**src/rtl/dmem_arbiter_if.sv**
```systemverilog
// Bundle of requester handshakes, dmem bus and debug counters for dmem_arbiter.
// slave is the arbiter's view; master is the requester/memory/observer side.
interface dmem_arbiter_if #(
  parameter int unsigned DATA_W = 32,
  parameter int unsigned ADDR_W = 16,
  parameter int unsigned CNT_W  = 16
);
  logic              req0;
  logic              we0;
  logic [ADDR_W-1:0] addr0;
  logic [DATA_W-1:0] wdata0;
  logic              ack0;
  logic [DATA_W-1:0] rdata0;

  logic              req1;
  logic              we1;
  logic [ADDR_W-1:0] addr1;
  logic [DATA_W-1:0] wdata1;
  logic              ack1;
  logic [DATA_W-1:0] rdata1;

  logic [ADDR_W-1:0] mem_a;
  logic [DATA_W-1:0] mem_wd;
  logic              mem_we;
  logic [DATA_W-1:0] mem_rd;

  logic [CNT_W-1:0]  cnt0;
  logic [CNT_W-1:0]  cnt1;
  logic              busy;

  modport slave (
    input  req0, we0, addr0, wdata0,
    input  req1, we1, addr1, wdata1,
    input  mem_rd,
    output ack0, rdata0, ack1, rdata1,
    output mem_a, mem_wd, mem_we,
    output cnt0, cnt1, busy
  );

  modport master (
    output req0, we0, addr0, wdata0,
    output req1, we1, addr1, wdata1,
    output mem_rd,
    input  ack0, rdata0, ack1, rdata1,
    input  mem_a, mem_wd, mem_we,
    input  cnt0, cnt1, busy
  );
endinterface

```
**src/rtl/dmem_arbiter.sv**
```systemverilog
// Round-robin two-port arbiter for the single-port dmem: one registered access
// cycle per grant, registered read data with a one-cycle ack, saturating counters.
module dmem_arbiter #(
  parameter int unsigned DATA_W = 32,
  parameter int unsigned ADDR_W = 16,
  parameter int unsigned CNT_W  = 16
) (
  input logic           clk,
  input logic           rst_n,
  dmem_arbiter_if.slave arb_io
);

  typedef enum logic {StIdle, StAccess} state_e;

  state_e              state_q, state_d;
  logic                last_q, last_d;
  logic                owner_q, owner_d;
  logic [ADDR_W-1:0]   addr_q, addr_d;
  logic [DATA_W-1:0]   wdata_q, wdata_d;
  logic                we_q, we_d;
  logic                ack0_q, ack0_d;
  logic                ack1_q, ack1_d;
  logic [DATA_W-1:0]   rdata0_q, rdata0_d;
  logic [DATA_W-1:0]   rdata1_q, rdata1_d;
  logic [CNT_W-1:0]    cnt0_q, cnt0_d;
  logic [CNT_W-1:0]    cnt1_q, cnt1_d;

  logic                win;
  logic [DATA_W-1:0]   result;

  function automatic logic [CNT_W-1:0] sat_inc(input logic [CNT_W-1:0] v);
    return (&v) ? v : v + CNT_W'(1);
  endfunction

  // On a tie the port that did not win last time gets the grant.
  assign win    = (arb_io.req0 && arb_io.req1) ? ~last_q : arb_io.req1;
  // Writes echo their own data back as the completion value.
  assign result = we_q ? wdata_q : arb_io.mem_rd;

  always_comb begin
    state_d  = state_q;
    last_d   = last_q;
    owner_d  = owner_q;
    addr_d   = addr_q;
    wdata_d  = wdata_q;
    we_d     = we_q;
    ack0_d   = 1'b0;
    ack1_d   = 1'b0;
    rdata0_d = rdata0_q;
    rdata1_d = rdata1_q;
    cnt0_d   = cnt0_q;
    cnt1_d   = cnt1_q;

    unique case (state_q)
      StIdle: begin
        if (arb_io.req0 || arb_io.req1) begin
          owner_d = win;
          last_d  = win;
          addr_d  = win ? arb_io.addr1  : arb_io.addr0;
          wdata_d = win ? arb_io.wdata1 : arb_io.wdata0;
          we_d    = win ? arb_io.we1    : arb_io.we0;
          state_d = StAccess;
        end
      end
      StAccess: begin
        state_d = StIdle;
        if (owner_q) begin
          ack1_d   = 1'b1;
          rdata1_d = result;
          cnt1_d   = sat_inc(cnt1_q);
        end else begin
          ack0_d   = 1'b1;
          rdata0_d = result;
          cnt0_d   = sat_inc(cnt0_q);
        end
      end
    endcase
  end

  always_ff @(posedge clk or negedge rst_n) begin
    if (!rst_n) begin
      state_q  <= StIdle;
      last_q   <= 1'b1;
      owner_q  <= 1'b0;
      addr_q   <= '0;
      wdata_q  <= '0;
      we_q     <= 1'b0;
      ack0_q   <= 1'b0;
      ack1_q   <= 1'b0;
      rdata0_q <= '0;
      rdata1_q <= '0;
      cnt0_q   <= '0;
      cnt1_q   <= '0;
    end else begin
      state_q  <= state_d;
      last_q   <= last_d;
      owner_q  <= owner_d;
      addr_q   <= addr_d;
      wdata_q  <= wdata_d;
      we_q     <= we_d;
      ack0_q   <= ack0_d;
      ack1_q   <= ack1_d;
      rdata0_q <= rdata0_d;
      rdata1_q <= rdata1_d;
      cnt0_q   <= cnt0_d;
      cnt1_q   <= cnt1_d;
    end
  end

  // Write strobe decodes from state so an asynchronous reset kills it at once.
  assign arb_io.mem_we = (state_q == StAccess) && we_q;
  assign arb_io.mem_a  = addr_q;
  assign arb_io.mem_wd = wdata_q;
  assign arb_io.busy   = (state_q == StAccess);
  assign arb_io.ack0   = ack0_q;
  assign arb_io.ack1   = ack1_q;
  assign arb_io.rdata0 = rdata0_q;
  assign arb_io.rdata1 = rdata1_q;
  assign arb_io.cnt0   = cnt0_q;
  assign arb_io.cnt1   = cnt1_q;

endmodule

```
**src/flat_wrapper.sv**
```systemverilog
// flat-port wrapper written by rule: the top's interface ports become plain ports
module dmem_arbiter_flat 
#(
  parameter int unsigned DATA_W = 32,
  parameter int unsigned ADDR_W = 16,
  parameter int unsigned CNT_W  = 16
)
  (clk, rst_n, arb_io_req0, arb_io_we0, arb_io_addr0, arb_io_wdata0, arb_io_req1, arb_io_we1, arb_io_addr1, arb_io_wdata1, arb_io_mem_rd, arb_io_ack0, arb_io_rdata0, arb_io_ack1, arb_io_rdata1, arb_io_mem_a, arb_io_mem_wd, arb_io_mem_we, arb_io_cnt0, arb_io_cnt1, arb_io_busy);
  dmem_arbiter_if #(.DATA_W(DATA_W), .ADDR_W(ADDR_W), .CNT_W(CNT_W)) arb_io_i ();
  input logic clk;
  input logic rst_n;
  input wire logic [$bits(arb_io_i.req0)-1:0] arb_io_req0;
  input wire logic [$bits(arb_io_i.we0)-1:0] arb_io_we0;
  input wire logic [$bits(arb_io_i.addr0)-1:0] arb_io_addr0;
  input wire logic [$bits(arb_io_i.wdata0)-1:0] arb_io_wdata0;
  input wire logic [$bits(arb_io_i.req1)-1:0] arb_io_req1;
  input wire logic [$bits(arb_io_i.we1)-1:0] arb_io_we1;
  input wire logic [$bits(arb_io_i.addr1)-1:0] arb_io_addr1;
  input wire logic [$bits(arb_io_i.wdata1)-1:0] arb_io_wdata1;
  input wire logic [$bits(arb_io_i.mem_rd)-1:0] arb_io_mem_rd;
  output wire logic [$bits(arb_io_i.ack0)-1:0] arb_io_ack0;
  output wire logic [$bits(arb_io_i.rdata0)-1:0] arb_io_rdata0;
  output wire logic [$bits(arb_io_i.ack1)-1:0] arb_io_ack1;
  output wire logic [$bits(arb_io_i.rdata1)-1:0] arb_io_rdata1;
  output wire logic [$bits(arb_io_i.mem_a)-1:0] arb_io_mem_a;
  output wire logic [$bits(arb_io_i.mem_wd)-1:0] arb_io_mem_wd;
  output wire logic [$bits(arb_io_i.mem_we)-1:0] arb_io_mem_we;
  output wire logic [$bits(arb_io_i.cnt0)-1:0] arb_io_cnt0;
  output wire logic [$bits(arb_io_i.cnt1)-1:0] arb_io_cnt1;
  output wire logic [$bits(arb_io_i.busy)-1:0] arb_io_busy;
  assign arb_io_i.req0 = arb_io_req0;
  assign arb_io_i.we0 = arb_io_we0;
  assign arb_io_i.addr0 = arb_io_addr0;
  assign arb_io_i.wdata0 = arb_io_wdata0;
  assign arb_io_i.req1 = arb_io_req1;
  assign arb_io_i.we1 = arb_io_we1;
  assign arb_io_i.addr1 = arb_io_addr1;
  assign arb_io_i.wdata1 = arb_io_wdata1;
  assign arb_io_i.mem_rd = arb_io_mem_rd;
  assign arb_io_ack0 = arb_io_i.ack0;
  assign arb_io_rdata0 = arb_io_i.rdata0;
  assign arb_io_ack1 = arb_io_i.ack1;
  assign arb_io_rdata1 = arb_io_i.rdata1;
  assign arb_io_mem_a = arb_io_i.mem_a;
  assign arb_io_mem_wd = arb_io_i.mem_wd;
  assign arb_io_mem_we = arb_io_i.mem_we;
  assign arb_io_cnt0 = arb_io_i.cnt0;
  assign arb_io_cnt1 = arb_io_i.cnt1;
  assign arb_io_busy = arb_io_i.busy;
  dmem_arbiter #(.DATA_W(DATA_W), .ADDR_W(ADDR_W), .CNT_W(CNT_W)) u_core (.clk(clk), .rst_n(rst_n), .arb_io(arb_io_i));
endmodule
```
**config.mk**
```make
export PLATFORM = asap7
export DESIGN_NAME = dmem_arbiter_flat
export DESIGN_NICKNAME = d
export VERILOG_FILES = /design/src/rtl/dmem_arbiter_if.sv /design/src/rtl/dmem_arbiter.sv /design/src/flat_wrapper.sv
export SDC_FILE = /design/constraint.sdc
export NUM_CORES = 1
export LEC_CHECK = 0
export ABC_CLOCK_PERIOD_IN_PS = 440
export BUFFER_PORTS_ARGS = -buffer_cell BUFx2_ASAP7_75t_R
export CORE_ASPECT_RATIO = 1.4
export CORE_MARGIN = 2
export CORE_UTILIZATION = 45
export CORNER = BC
export DETAILED_ROUTE_END_ITERATION = 8
export PLACE_DENSITY = 0.72
export SLEW_MARGIN = 20
export SYNTH_ARGS = -nofsm -noshare
export SYNTH_HDL_FRONTEND = slang
export SYNTH_SLANG_ARGS = --single-unit
```
**constraint.sdc**
```tcl
# times in ps, capacitances in fF
create_clock -name clk -period 440 [get_ports clk]
set_input_delay 88 -clock clk [delete_from_list [all_inputs] [get_ports clk]]
set_output_delay 88 -clock clk [all_outputs]
set_load 1 [all_outputs]
```
# ---- After elaboration in Yosys (flattened, before gate mapping)
# Cells that the tools add are included.
dict set report word_totals {
  register_bits 150
  out_inout_bits 148
}
dict set report classes {
  n_addsub 2
  mux 11
  n_bitwise 5
  reduce_logical 10
}
# cell n
set op_table {}
lappend op_table {{2-to-1 mux 32 bit} 2}
lappend op_table {{adder 16 x 1 -> 16 bit (second input constant)} 2}
lappend op_table {{AND reduction 16 bit} 2}
lappend op_table {{2-to-1 mux 16 bit} 1}
lappend op_table {{2-to-1 mux 1 bit} 7}
lappend op_table {{AND reduction 2 bit} 3}
lappend op_table {{AND reduction 3 bit} 2}
lappend op_table {{NOT 1 bit} 5}
lappend op_table {{logical AND 1 bit} 2}
lappend op_table {{case mux 1 bit (2 select lines)} 1}
lappend op_table {{logical OR 1 bit} 1}

# ---- Depth between registers and ports, before layout
# Gate-level depths: netlist of the first run.
dict set report logic_depth {
  ltp_word 3
  ltp_mapped 7
}

# ---- Worst setup path before layout of the first run
# No wires, ideal clock.
dict set report synth_path {
  path_type {input to register}
  from {in arb_io_req0}
  to {reg u_core.wdata_q[21] (netlist: u_core.arb_io.mem_wd[21])}
  t_arrival_ps 200.6
  t_required_ps 424.8
  setup_slack_ps 224.2
  cell_stages 6
  path_buffers 2
  cell_sequence {INVx1 -> OAI21x1 -> BUFx2 -> BUFx2 -> OA211x2 -> AOI21x1}
}
dict set report synth_via {
  elab_chain_cells 3
  word_cells_on_any_way 5
  cone_classes {mux (2); reduce/logical (3)}
}
# element line_no
set synth_rtl {}
lappend synth_rtl {{from (decl)} flat_wrapper.sv:12} ;# input wire logic [$bits(arb_io_i.req0)-1:0] arb_io_req0;
lappend synth_rtl {{logical AND 1 bit} dmem_arbiter.sv:36} ;# assign win = (arb_io.req0 && arb_io.req1) ? ~last_q : arb_io.req1;
lappend synth_rtl {{2-to-1 mux 1 bit} dmem_arbiter.sv:36}
lappend synth_rtl {{2-to-1 mux 32 bit} dmem_arbiter.sv:60} ;# wdata_d = win ? arb_io.wdata1 : arb_io.wdata0;
lappend synth_rtl {{to (signal assigned)} dmem_arbiter.sv:99} ;# wdata_q <= wdata_d;
lappend synth_rtl {{to (decl)} dmem_arbiter.sv:19} ;# logic [DATA_W-1:0] wdata_q, wdata_d;
# Parallel ways exist; a longest one is shown, timed or not.
# A chain may end at the register's enable or synchronous reset.

# ---- Final worst setup path of the first run
dict set report layout_path {
  from {reg u_core.state_q (netlist: u_core.arb_io.busy)}
  to {out arb_io_busy}
}
# element line_no
set layout_lines {}
lappend layout_lines {{from (decl)} dmem_arbiter.sv:15} ;# state_e state_q, state_d;
lappend layout_lines {{from (signal assigned)} dmem_arbiter.sv:82} ;# state_q <= StIdle;
lappend layout_lines {{from (signal assigned)} dmem_arbiter.sv:95} ;# state_q <= state_d;
lappend layout_lines {{to (decl)} flat_wrapper.sv:30} ;# output wire logic [$bits(arb_io_i.busy)-1:0] arb_io_busy;
# No word-level cell between the ends.

==> results.json, run 1 <==
{
  "dr.pass1.iters": 4,
  "crit_type": "reg2out",
  "ys_seq_area_share_pct": 50.06,
  "synth_area_leaders": "DFFASRHQNx1, INVx1, NAND2x1, OA21x2, AOI21x1",
  "min_path_type": "reg2reg",
  "rr_startpoint": "u_core.arb_io.busy",
  "h-tree-depth": 4,
  "preCtsSetupSlack_ps": 180.8,
  "synth_cell_types": 25,
  "fillers": 1369,
  "drive_above_1_share_pct": 37.47,
  "yosysTopAreaCellShare_pct": 50.06,
  "fp.dieH_um": 22.80,
  "clock-sinks": 150,
  "synthCells": 837,
  "min_from": "u_core.arb_io.cnt1[15]",
  "synthMostInstantiatedCell": "INVx1",
  "ys_ff_latch": 150,
  "post-route-period-util_pct": 60.12,
  "place_inst": 1371,
  "finalSetupTns_ps": 0,
  "finalNetCount": 1386,
  "ios": 282,
  "cts_buffer_depth": 2,
  "post_cts_resized": 0,
  "whs_path_depth": 1,
  "yosysWarnings": 1,
  "p_int_mw": 1.448,
  "ir_drop_uv": 4171,
  "status": "completed",
  "drc": 0,
  "fin_skew_ps": 4.260,
  "r2r_end": "u_core.arb_io.cnt1[14]",
  "max-slew-margin-rel_pct": 48.06,
  "final_hold_viol_count": 0,
  "path_buf_inv": 2,
  "arrival_ps": 177,
  "grt_pass1_vias": 8125,
  "clkTransAtPathRegs_ps": 11,
  "final.setup.worst_slack_ps": 175.5,
  "syn-cell-area_um2": 113.6,
  "critPathMaxStageDelay_ps": 67,
  "post_synth.cell_area_avg_um2": 0.1357,
  "area_delta_synth_final_pct": 29.62,
  "routed_wl_um": 2947,
  "grt_overflow": 0,
  "r2r_setup_slack_ps": 186,
  "p_per_area_nw_per_um2": 14760,
  "synth_commonest_cells": "INVx1, DFFASRHQNx1, NAND2x1",
  "cp_cell_sequence": "INVx1 > BUFx2",
  "design.die.area_um2": 397.3,
  "avgRoutedWirePerCell_um": 2.100,
  "start_kind": "flip-flop",
  "reg2regPathDepth": 5,
  "p_comb_share_pct": 39.7,
  "vias": 8491,
  "max_freq_ghz": 3.780,
  "grt_pass1_wl_um": 4496,
  "rows": 69,
  "initial_core_util_pct": 45.71,
  "final_cells": 1403,
  "cp_max_fo": 7,
  "cts_buffers": 17,
  "p_leak_nw": 68.90,
  "dp_hpwl_um": 2351,
  "hold_path_end": "u_core.arb_io.cnt1[15]",
  "ant_nets": 0,
  "synth_ff_type": "DFFASRHQNx1",
  "finalSetupViolations": 0,
  "cts-root-buf": "BUFx4",
  "grt_max_degree": 66,
  "io_buffers": 281,
  "power_frac_seq_pct": 38.7,
  "cp-end-kind": "primary output",
  "grtUsageTotal_pct": 9.016,
  "slew_viol_final": 0,
  "cp.required_ps": 352,
  "gp_congestion": 0.5850,
  "finalPower_mw": 2.174,
  "ys_async_sr_fraction_pct": 100.0,
  "drtIter0Drc": 195,
  "antennaDiodeCount": 0,
  "cp_slowest_cell": "DFFASRHQNx1",
  "post-cts-setup-buffers": 0,
  "viasPerCell": 6.052,
  "synth_area_leader_cell": "DFFASRHQNx1",
  "grt_setup_unrepaired": "false",
  "cts_hold_buf": 0,
  "pwr-share-clk_pct": 21.7,
  "coreArea_um2": 248.5,
  "critical_path.top_delay_family": "flip-flops",
  "switching_share_pct": 33.40,
  "period_minus_slack_ps": 264.5,
  "die_x_um": 17.43,
  "tightest_slew_ps": 166.2,
  "cts_tree": "done",
  "clk_latency_ps": 63,
  "switchingPower_mw": 0.7259,
  "drv_cap": 0
}
metrics by stage:
| stage | hold WS (ps) | instance area, um^2 | utilization [%] |
|---|---|---|---|
| after floorplan | 37.80 | 120.1 | - |
| after global placement | 39.28 | 142.4 | 57.30 |
| after detailed placement | 39.27 | 142.4 | 57.30 |
| after CTS | 39.92 | 147.2 | 59.26 |
| after global routing | 40.96 | 147.2 | 59.26 |
| final | 39.71 | 147.2 | 59.26 |
sequential cells by signal, indices dropped and copies added (netlist names):
signal / count
u_core.arb_io.rdata1: 32
u_core.owner_q: 1
u_core.arb_io.cnt1: 16
u_core.arb_io.mem_a: 16
u_core.arb_io.ack0: 1
u_core.arb_io.busy: 1
u_core.we_q: 1
u_core.last_q: 1
u_core.arb_io.mem_wd: 32
u_core.arb_io.rdata0: 32
u_core.arb_io.ack1: 1
u_core.arb_io.cnt0: 16
placed cells by master (no fill, tap or decap), types with 2 or more instances in the layout:
cell / n
OR2x2: 8
XNOR2x1: 2
INVx4: 2
INVx3: 5
TIEHIx1: 150
OA211x2: 49
BUFx2: 285
BUFx3: 12
XNOR2x2: 18
OAI21x1: 4
AO21x1: 67
OR5x1: 3
OR3x1: 13
AND2x2: 4
OR4x1: 13
AOI21x1: 52
NOR2x1: 40
OA21x2: 68
BUFx8: 2
INVx1: 203
NAND2x1: 86
AND3x1: 2
NOR3x1: 3
DFFASRHQNx1: 150
BUFx10: 16
power groups by stage:
| stage | logic, mW | registers, mW | clock network, mW |
|---|---|---|---|
| floorplan | 0.585 | 0.833 | 0 |
| global placement | 0.867 | 0.847 | 0 |
| detailed placement | 0.873 | 0.850 | 0 |
| CTS | 0.875 | 0.841 | 0.477 |
| global route | 0.916 | 0.851 | 0.492 |
| finish | 0.863 | 0.840 | 0.471 |
routing by layer:
| metal | GRT usage, % | routed length [um] | vias up |
|---|---|---|---|
| M1 | - | - | 3300 |
| M7 | 0 | 0 | - |
| M4 | 6.130 | 418 | 176 |
| M6 | 0 | 0 | 0 |
| M3 | 16.94 | 1319 | 546 |
| M2 | 16.94 | 954 | 4467 |
| M5 | 4.719 | 255 | 2 |
area by class of cell:
type	instances	area (um^2)	area share [%]
Clock buffer	25	4.316	2.931
Timing Repair Buffer	293	21.61	14.67
Tie cell	150	6.561	4.456
Sequential cell	150	56.86	38.62
Clock inverter	7	0.5395	0.3664
Tap cell	138	4.024	2.733
Multi-Input combinational cell	437	44.45	30.19
Inverter	203	8.879	6.030
worst max path at each step:
stage	from	end	slack, ps	cells past startpoint
CTS	u_core.arb_io.busy	arb_io_busy	169	2
floorplan	arb_io_req0	u_core.arb_io.mem_wd[21]	224	6
global placement	arb_io_req0	u_core.arb_io.mem_wd[28]	182	6
global route	u_core.arb_io.busy	arb_io_busy	163	2
finish	u_core.arb_io.busy	arb_io_busy	175	2
detailed placement	arb_io_req0	u_core.arb_io.mem_a[2]	181	6
kinds of logic (layout without fill, tap and decap cells):
family | count (synthesis) | after routing | synth area share [%]
other | 1 | 150 | 0.03851
XOR/XNOR | 20 | 20 | 2.849
buffers and inverters | 249 | 528 | 10.77
flip-flops | 150 | 150 | 50.06
AO/OA/AOI/OAI | 243 | 243 | 22.40
AND/OR/NAND/NOR | 174 | 174 | 13.89
No activity file was read; power rests on OpenSTA's default activity.
==> run 2: changes to the inputs <==
--- a/config.mk
+++ b/config.mk
@@ -5,14 +5,15 @@
 export SDC_FILE = /design/constraint.sdc
 export NUM_CORES = 1
 export LEC_CHECK = 0
-export ABC_CLOCK_PERIOD_IN_PS = 440
+export ABC_AREA = 1
+export ABC_CLOCK_PERIOD_IN_PS = 240
 export BUFFER_PORTS_ARGS = -buffer_cell BUFx2_ASAP7_75t_R
 export CORE_ASPECT_RATIO = 1.4
 export CORE_MARGIN = 2
 export CORE_UTILIZATION = 45
 export CORNER = BC
 export DETAILED_ROUTE_END_ITERATION = 8
-export PLACE_DENSITY = 0.72
+export PLACE_DENSITY = 0.74
 export SLEW_MARGIN = 20
 export SYNTH_ARGS = -nofsm -noshare
 export SYNTH_HDL_FRONTEND = slang
==> constraint.sdc (replaced) <==
# times in ps, capacitances in fF
create_clock -name clk -period 240 [get_ports clk]
set_input_delay 48 -clock clk [delete_from_list [all_inputs] [get_ports clk]]
set_output_delay 48 -clock clk [all_outputs]
set_load 1 [all_outputs]
==> results.json, run 2 <==
{
  "cp.required_ps": 192,
  "cp_slowest_cell": "DFFASRHQNx1",
  "final_cell_mix": "BUFx2, INVx1, DFFASRHQNx1, TIEHIx1, NOR2x1",
  "gp_congestion": 0.5668,
  "h-tree-depth": 4,
  "ys_ff_latch": 150,
  "yosysWarnings": 1,
  "synth_xor_area_share_pct": 1.744,
  "antennaDiodeCount": 0,
  "finalPower_mw": 3.820,
  "design.die.area_um2": 416.3,
  "cp_max_fo": 41,
  "die_x_um": 17.82,
  "rows": 71,
  "start_kind": "flip-flop",
  "dp_hpwl_um": 2449,
  "io_buffers": 281,
  "coreArea_um2": 264.0,
  "synth_area_leaders": "DFFASRHQNx1, NOR2x1, AO21x1, INVx1, AO22x1",
  "post_synth.cell_area_avg_um2": 0.1368,
  "yosys.area_share.adder_pct": 0,
  "ant_nets": 0,
  "final_common_cell": "BUFx2",
  "cts_buffer_depth": 2,
  "r2r_setup_slack_ps": 29,
  "grt_overflow": 0,
  "initial_core_util_pct": 45.61,
  "preCtsSetupSlack_ps": 32.72,
  "critical_path.top_delay_family": "buffers and inverters",
  "cts_buffers": 17,
  "critPathMaxStageDelay_ps": 45,
  "rr_startpoint": "u_core.arb_io.busy",
  "synthCells": 880,
  "post_cts_resized": 0,
  "synthMostInstantiatedCell": "INVx1",
  "wl_m4_um": 435,
  "synthSimpleGateAreaFrac_pct": 22.81,
  "arrival_ps": 176,
  "p_leak_nw": 72.46,
  "crit_type": "reg2out",
  "p_per_area_nw_per_um2": 24500,
  "ios": 282,
  "drive_above_1_share_pct": 36.60,
  "area_delta_synth_final_pct": 29.47,
  "synth_compound_area_share_pct": 19.16,
  "syn-cell-area_um2": 120.4,
  "clkTransAtPathRegs_ps": 13,
  "design_area_um2": 155.9,
  "synth_area_leader_cell": "DFFASRHQNx1",
  "min_path_type": "in2async",
  "final.setup.worst_slack_ps": 15.85,
  "finalSetupTns_ps": 0,
  "synth_comb_area_leader": "simple AND/OR/NAND/NOR gates",
  "r2r_end": "u_core.arb_io.cnt0[10]",
  "cp-end-kind": "primary output",
  "max-slew-margin-rel_pct": 64.66,
  "status": "completed",
  "final_hold_viol_count": 0,
  "reg2regPathDepth": 6,
  "fillers": 1476,
  "cp_cell_sequence": "BUFx6f > NOR2x1 > BUFx2",
  "finalSetupViolations": 0,
  "avgRoutedWirePerCell_um": 2.102,
  "yosysTopAreaCellShare_pct": 47.23,
  "finalNetCount": 1438,
  "slew_viol_final": 0,
  "highest_layer": "M5",
  "cts-root-buf": "BUFx4",
  "ys_seq_area_share_pct": 47.23,
  "ys_async_sr_fraction_pct": 100.0,
  "drtIter0Drc": 200,
  "m3_length_um": 1422,
  "path_buf_inv": 2,
  "grt_pass1_wl_um": 4690,
  "post-route-period-util_pct": 93.39,
  "grt_pass1_vias": 8435,
  "post-cts-setup-buffers": 0,
  "routed_wl_um": 3067,
  "vias": 8829,
  "ir_drop_uv": 6648,
  "synth_cell_types": 29,
  "grtUsageTotal_pct": 8.914,
  "place_area_um2": 150.3,
  "grt_max_degree": 64,
  "synth_ff_type": "DFFASRHQNx1",
  "drc": 0,
  "dr.pass1.iters": 5,
  "grt_setup_unrepaired": "false",
  "wl_m2_um": 1037,
  "drv_cap": 0,
  "period_minus_slack_ps": 224.1,
  "max_freq_ghz": 4.461,
  "clk_latency_ps": 63,
  "fin_skew_ps": 4.523,
  "cts_tree": "done",
  "synth_commonest_cells": "INVx1, DFFASRHQNx1, NOR2x1",
  "tightest_slew_ps": 113.1,
  "viasPerCell": 6.051,
  "final_util_pct": 59.06,
  "clock-sinks": 150,
  "fp.dieH_um": 23.35
}
run 2: routing by layer:
layer,global-route usage [%],up-vias
M1,-,3431
M3,17.76,590
M4,5.842,167
M6,0,0
M5,3.245,0
M2,17.06,4641
M7,0,-
run 2: worst max path at each step:
stage	from	to	slack [ps]	cells past startpoint
final	u_core.we_q	arb_io_mem_we	16	3
after global routing	u_core.we_q	arb_io_mem_we	3	3
after CTS	u_core.we_q	arb_io_mem_we	7	3
after detailed placement	u_core.arb_io.busy	u_core.arb_io.cnt0[5]	33	5
after global placement	u_core.arb_io.busy	u_core.arb_io.cnt0[5]	36	5
after floorplan	u_core.arb_io.cnt0[4]	u_core.arb_io.cnt0[9]	58	7
run 2: final cells by class:
cell class,count,area [um^2],area share (%)
clock inverter,9,0.7436,0.4770
tie,150,6.561,4.209
multi-input combinational,517,52.63,33.76
sequential,150,56.86,36.48
tap,142,4.141,2.656
clock buffer,23,4.593,2.946
timing repair buffer,299,22.91,14.69
inverter,169,7.450,4.779
run 2: kinds of logic (layout without fill, tap and decap cells):
group,after synthesis,after routing
flip-flops,150,150
AO/OA/AOI/OAI,223,223
buffers and inverters,212,500
other,1,150
AND/OR/NAND/NOR,281,281
XOR/XNOR,13,13
run 2: metrics by stage:
step / std cells / hold slack (ps)
floorplan: 1029 / 22.21
global placement: 1424 / 40.73
detailed placement: 1424 / 40.17
CTS: 1459 / 2.551
global route: 1459 / 1.136
finish: 1459 / 1.482
run 2: where the power goes:
| part | switching, mW | internal [mW] |
|---|---|---|
| Clock | 0.385 | 0.553 |
| Combinational | 0.693 | 0.743 |
| Sequential | 0.233 | 1.21 |
| Total | 1.31 | 2.51 |
run 2: what timing repair did:
action                     CTS  global route
hold endpoints to repair    23             0
hold buffers                 3             0
setup endpoints to repair    0             0
==> run 3: changes to the inputs <==
--- a/config.mk
+++ b/config.mk
@@ -5,7 +5,6 @@
 export SDC_FILE = /design/constraint.sdc
 export NUM_CORES = 1
 export LEC_CHECK = 0
-export ABC_AREA = 1
 export ABC_CLOCK_PERIOD_IN_PS = 240
 export BUFFER_PORTS_ARGS = -buffer_cell BUFx2_ASAP7_75t_R
 export CORE_ASPECT_RATIO = 1.4
@@ -13,7 +12,7 @@
 export CORE_UTILIZATION = 45
 export CORNER = BC
 export DETAILED_ROUTE_END_ITERATION = 8
-export PLACE_DENSITY = 0.74
+export PLACE_DENSITY = 0.75
 export SLEW_MARGIN = 20
 export SYNTH_ARGS = -nofsm -noshare
 export SYNTH_HDL_FRONTEND = slang
==> results.json, run 3 (synthesis gave the netlist of run 1 again) <==
{
  "preCtsSetupSlack_ps": 24.14,
  "clkTransAtPathRegs_ps": 12,
  "grt_setup_unrepaired": "false",
  "ir_drop_uv": 7065,
  "grt_pass1_vias": 8067,
  "cp-end-kind": "primary output",
  "die_x_um": 17.43,
  "cts_tree": "done",
  "dp_hpwl_um": 2392,
  "io_buffers": 281,
  "grtUsageTotal_pct": 8.821,
  "cp.required_ps": 192,
  "routed_wl_um": 2909,
  "grt_max_degree": 52,
  "p_per_area_nw_per_um2": 27180,
  "fin_skew_ps": 5.750,
  "finalSetupViolations": 0,
  "final_hold_viol_count": 0,
  "drtIter0Drc": 188,
  "cts_buffer_depth": 2,
  "seq_area_um2": 56.86,
  "finalNetCount": 1397,
  "holdWs_ps": 9.334,
  "grt_overflow": 0,
  "ios": 282,
  "min_path_type": "in2reg",
  "clock-sinks": 150,
  "design.die.area_um2": 397.3,
  "drive_above_1_share_pct": 38.01,
  "grt_pass1_wl_um": 4416,
  "drv_cap": 0,
  "arrival_ps": 180,
  "final_common_cell": "BUFx2",
  "antennaDiodeCount": 0,
  "coreArea_um2": 248.5,
  "cts_buffers": 17,
  "status": "completed",
  "fillers": 1401,
  "slew_viol_final": 0,
  "start_kind": "flip-flop",
  "crit_type": "reg2out",
  "gp_congestion": 0.5854,
  "finalPower_mw": 4.042,
  "post-route-period-util_pct": 95.04,
  "multi_input_area_um2": 44.45,
  "final.setup.worst_slack_ps": 11.92,
  "h-tree-depth": 4,
  "max-slew-margin-rel_pct": 53.16,
  "cts-root-buf": "BUFx4",
  "finalSetupTns_ps": 0,
  "clk_latency_ps": 64,
  "fp.dieH_um": 22.80,
  "p_leak_nw": 70.38,
  "dr.pass1.iters": 4,
  "ant_nets": 0,
  "avgRoutedWirePerCell_um": 2.057,
  "final_cell_mix": "BUFx2, INVx1, DFFASRHQNx1, TIEHIx1, NAND2x1",
  "drc": 0,
  "vias": 8608,
  "period_minus_slack_ps": 228.1,
  "max_freq_ghz": 4.384,
  "initial_core_util_pct": 45.71,
  "area_delta_synth_final_pct": 30.92,
  "tightest_slew_ps": 149.9,
  "rows": 69,
  "cp_max_fo": 34,
  "viasPerCell": 6.088
}
[run 3: what timing repair did]
action | CTS | global route
hold buffers | 1 | 0
setup buffers | 1 | 0
endpoints found under the hold margin | 12 | 0
endpoints found under the setup margin | 1 | 1
gates resized for setup | 0 | 2
[run 3: cell type report]
type / instances / share of cell area [%]
tie cells: 150 / 4.412
multi-input cells: 437 / 29.89
clock buffers: 27 / 3.147
well taps: 138 / 2.706
repair buffers: 304 / 15.34
flip-flops and latches: 150 / 38.24
clock inverters: 5 / 0.2941
inverters: 203 / 5.971
[run 3: path summary, 6_finish.rpt]
path | start | end | slack (ps) | cells after the start
worst max-delay path | u_core.arb_io.busy | arb_io_busy | 12 | 3
worst min-delay path | arb_io_addr1[4] | u_core.arb_io.mem_a[4] | 9 | 4
worst max register to register | u_core.arb_io.cnt0[8] | u_core.arb_io.cnt0[3] | 21 | 5
worst min register to register | u_core.arb_io.mem_a[12] | u_core.arb_io.mem_a[12] | 40 | 1
max in group asynchronous | rst_n | u_core.arb_io.mem_wd[25] | 157 | 3
min in group asynchronous | rst_n | u_core.arb_io.rdata0[5] | 10 | 2
[run 3: worst max-delay path, stage by stage (launching register included)]
cell	delay (ps)
DFFASRHQNx1	44
INVx1	15
BUFx4f	31
BUFx2	22
[run 3: stage by stage]
step / cell area, um^2 / instances / util (%)
finish: 148.7 / 1414 / 59.85
detailed placement: 143.4 / 1380 / 57.71
global route: 148.7 / 1414 / 59.85
global placement: 143.4 / 1380 / 57.71
CTS: 148.7 / 1414 / 59.84
floorplan: 120.1 / 986 / -
[run 3: power by group]
| group | leakage (nW) | internal [mW] | switching [mW] |
|---|---|---|---|
| sequential | 17.7 | 1.31 | 0.223 |
| combinational | 48.0 | 0.850 | 0.753 |
| clock | 4.63 | 0.541 | 0.363 |
[run 3: routing by layer]
| metal | wire length (um) | vias up | track usage (%) | share of wire, % |
|---|---|---|---|---|
| M4 | 390 | 171 | 5.618 | 13 |
| M2 | 946 | 4553 | 16.61 | 33 |
| M7 | 0 | - | 0 | 0 |
| M3 | 1328 | 561 | 16.87 | 46 |
| M5 | 244 | 0 | 4.597 | 8.4 |
| M6 | 0 | 0 | 0 | 0 |
| M1 | - | 3323 | - | - |
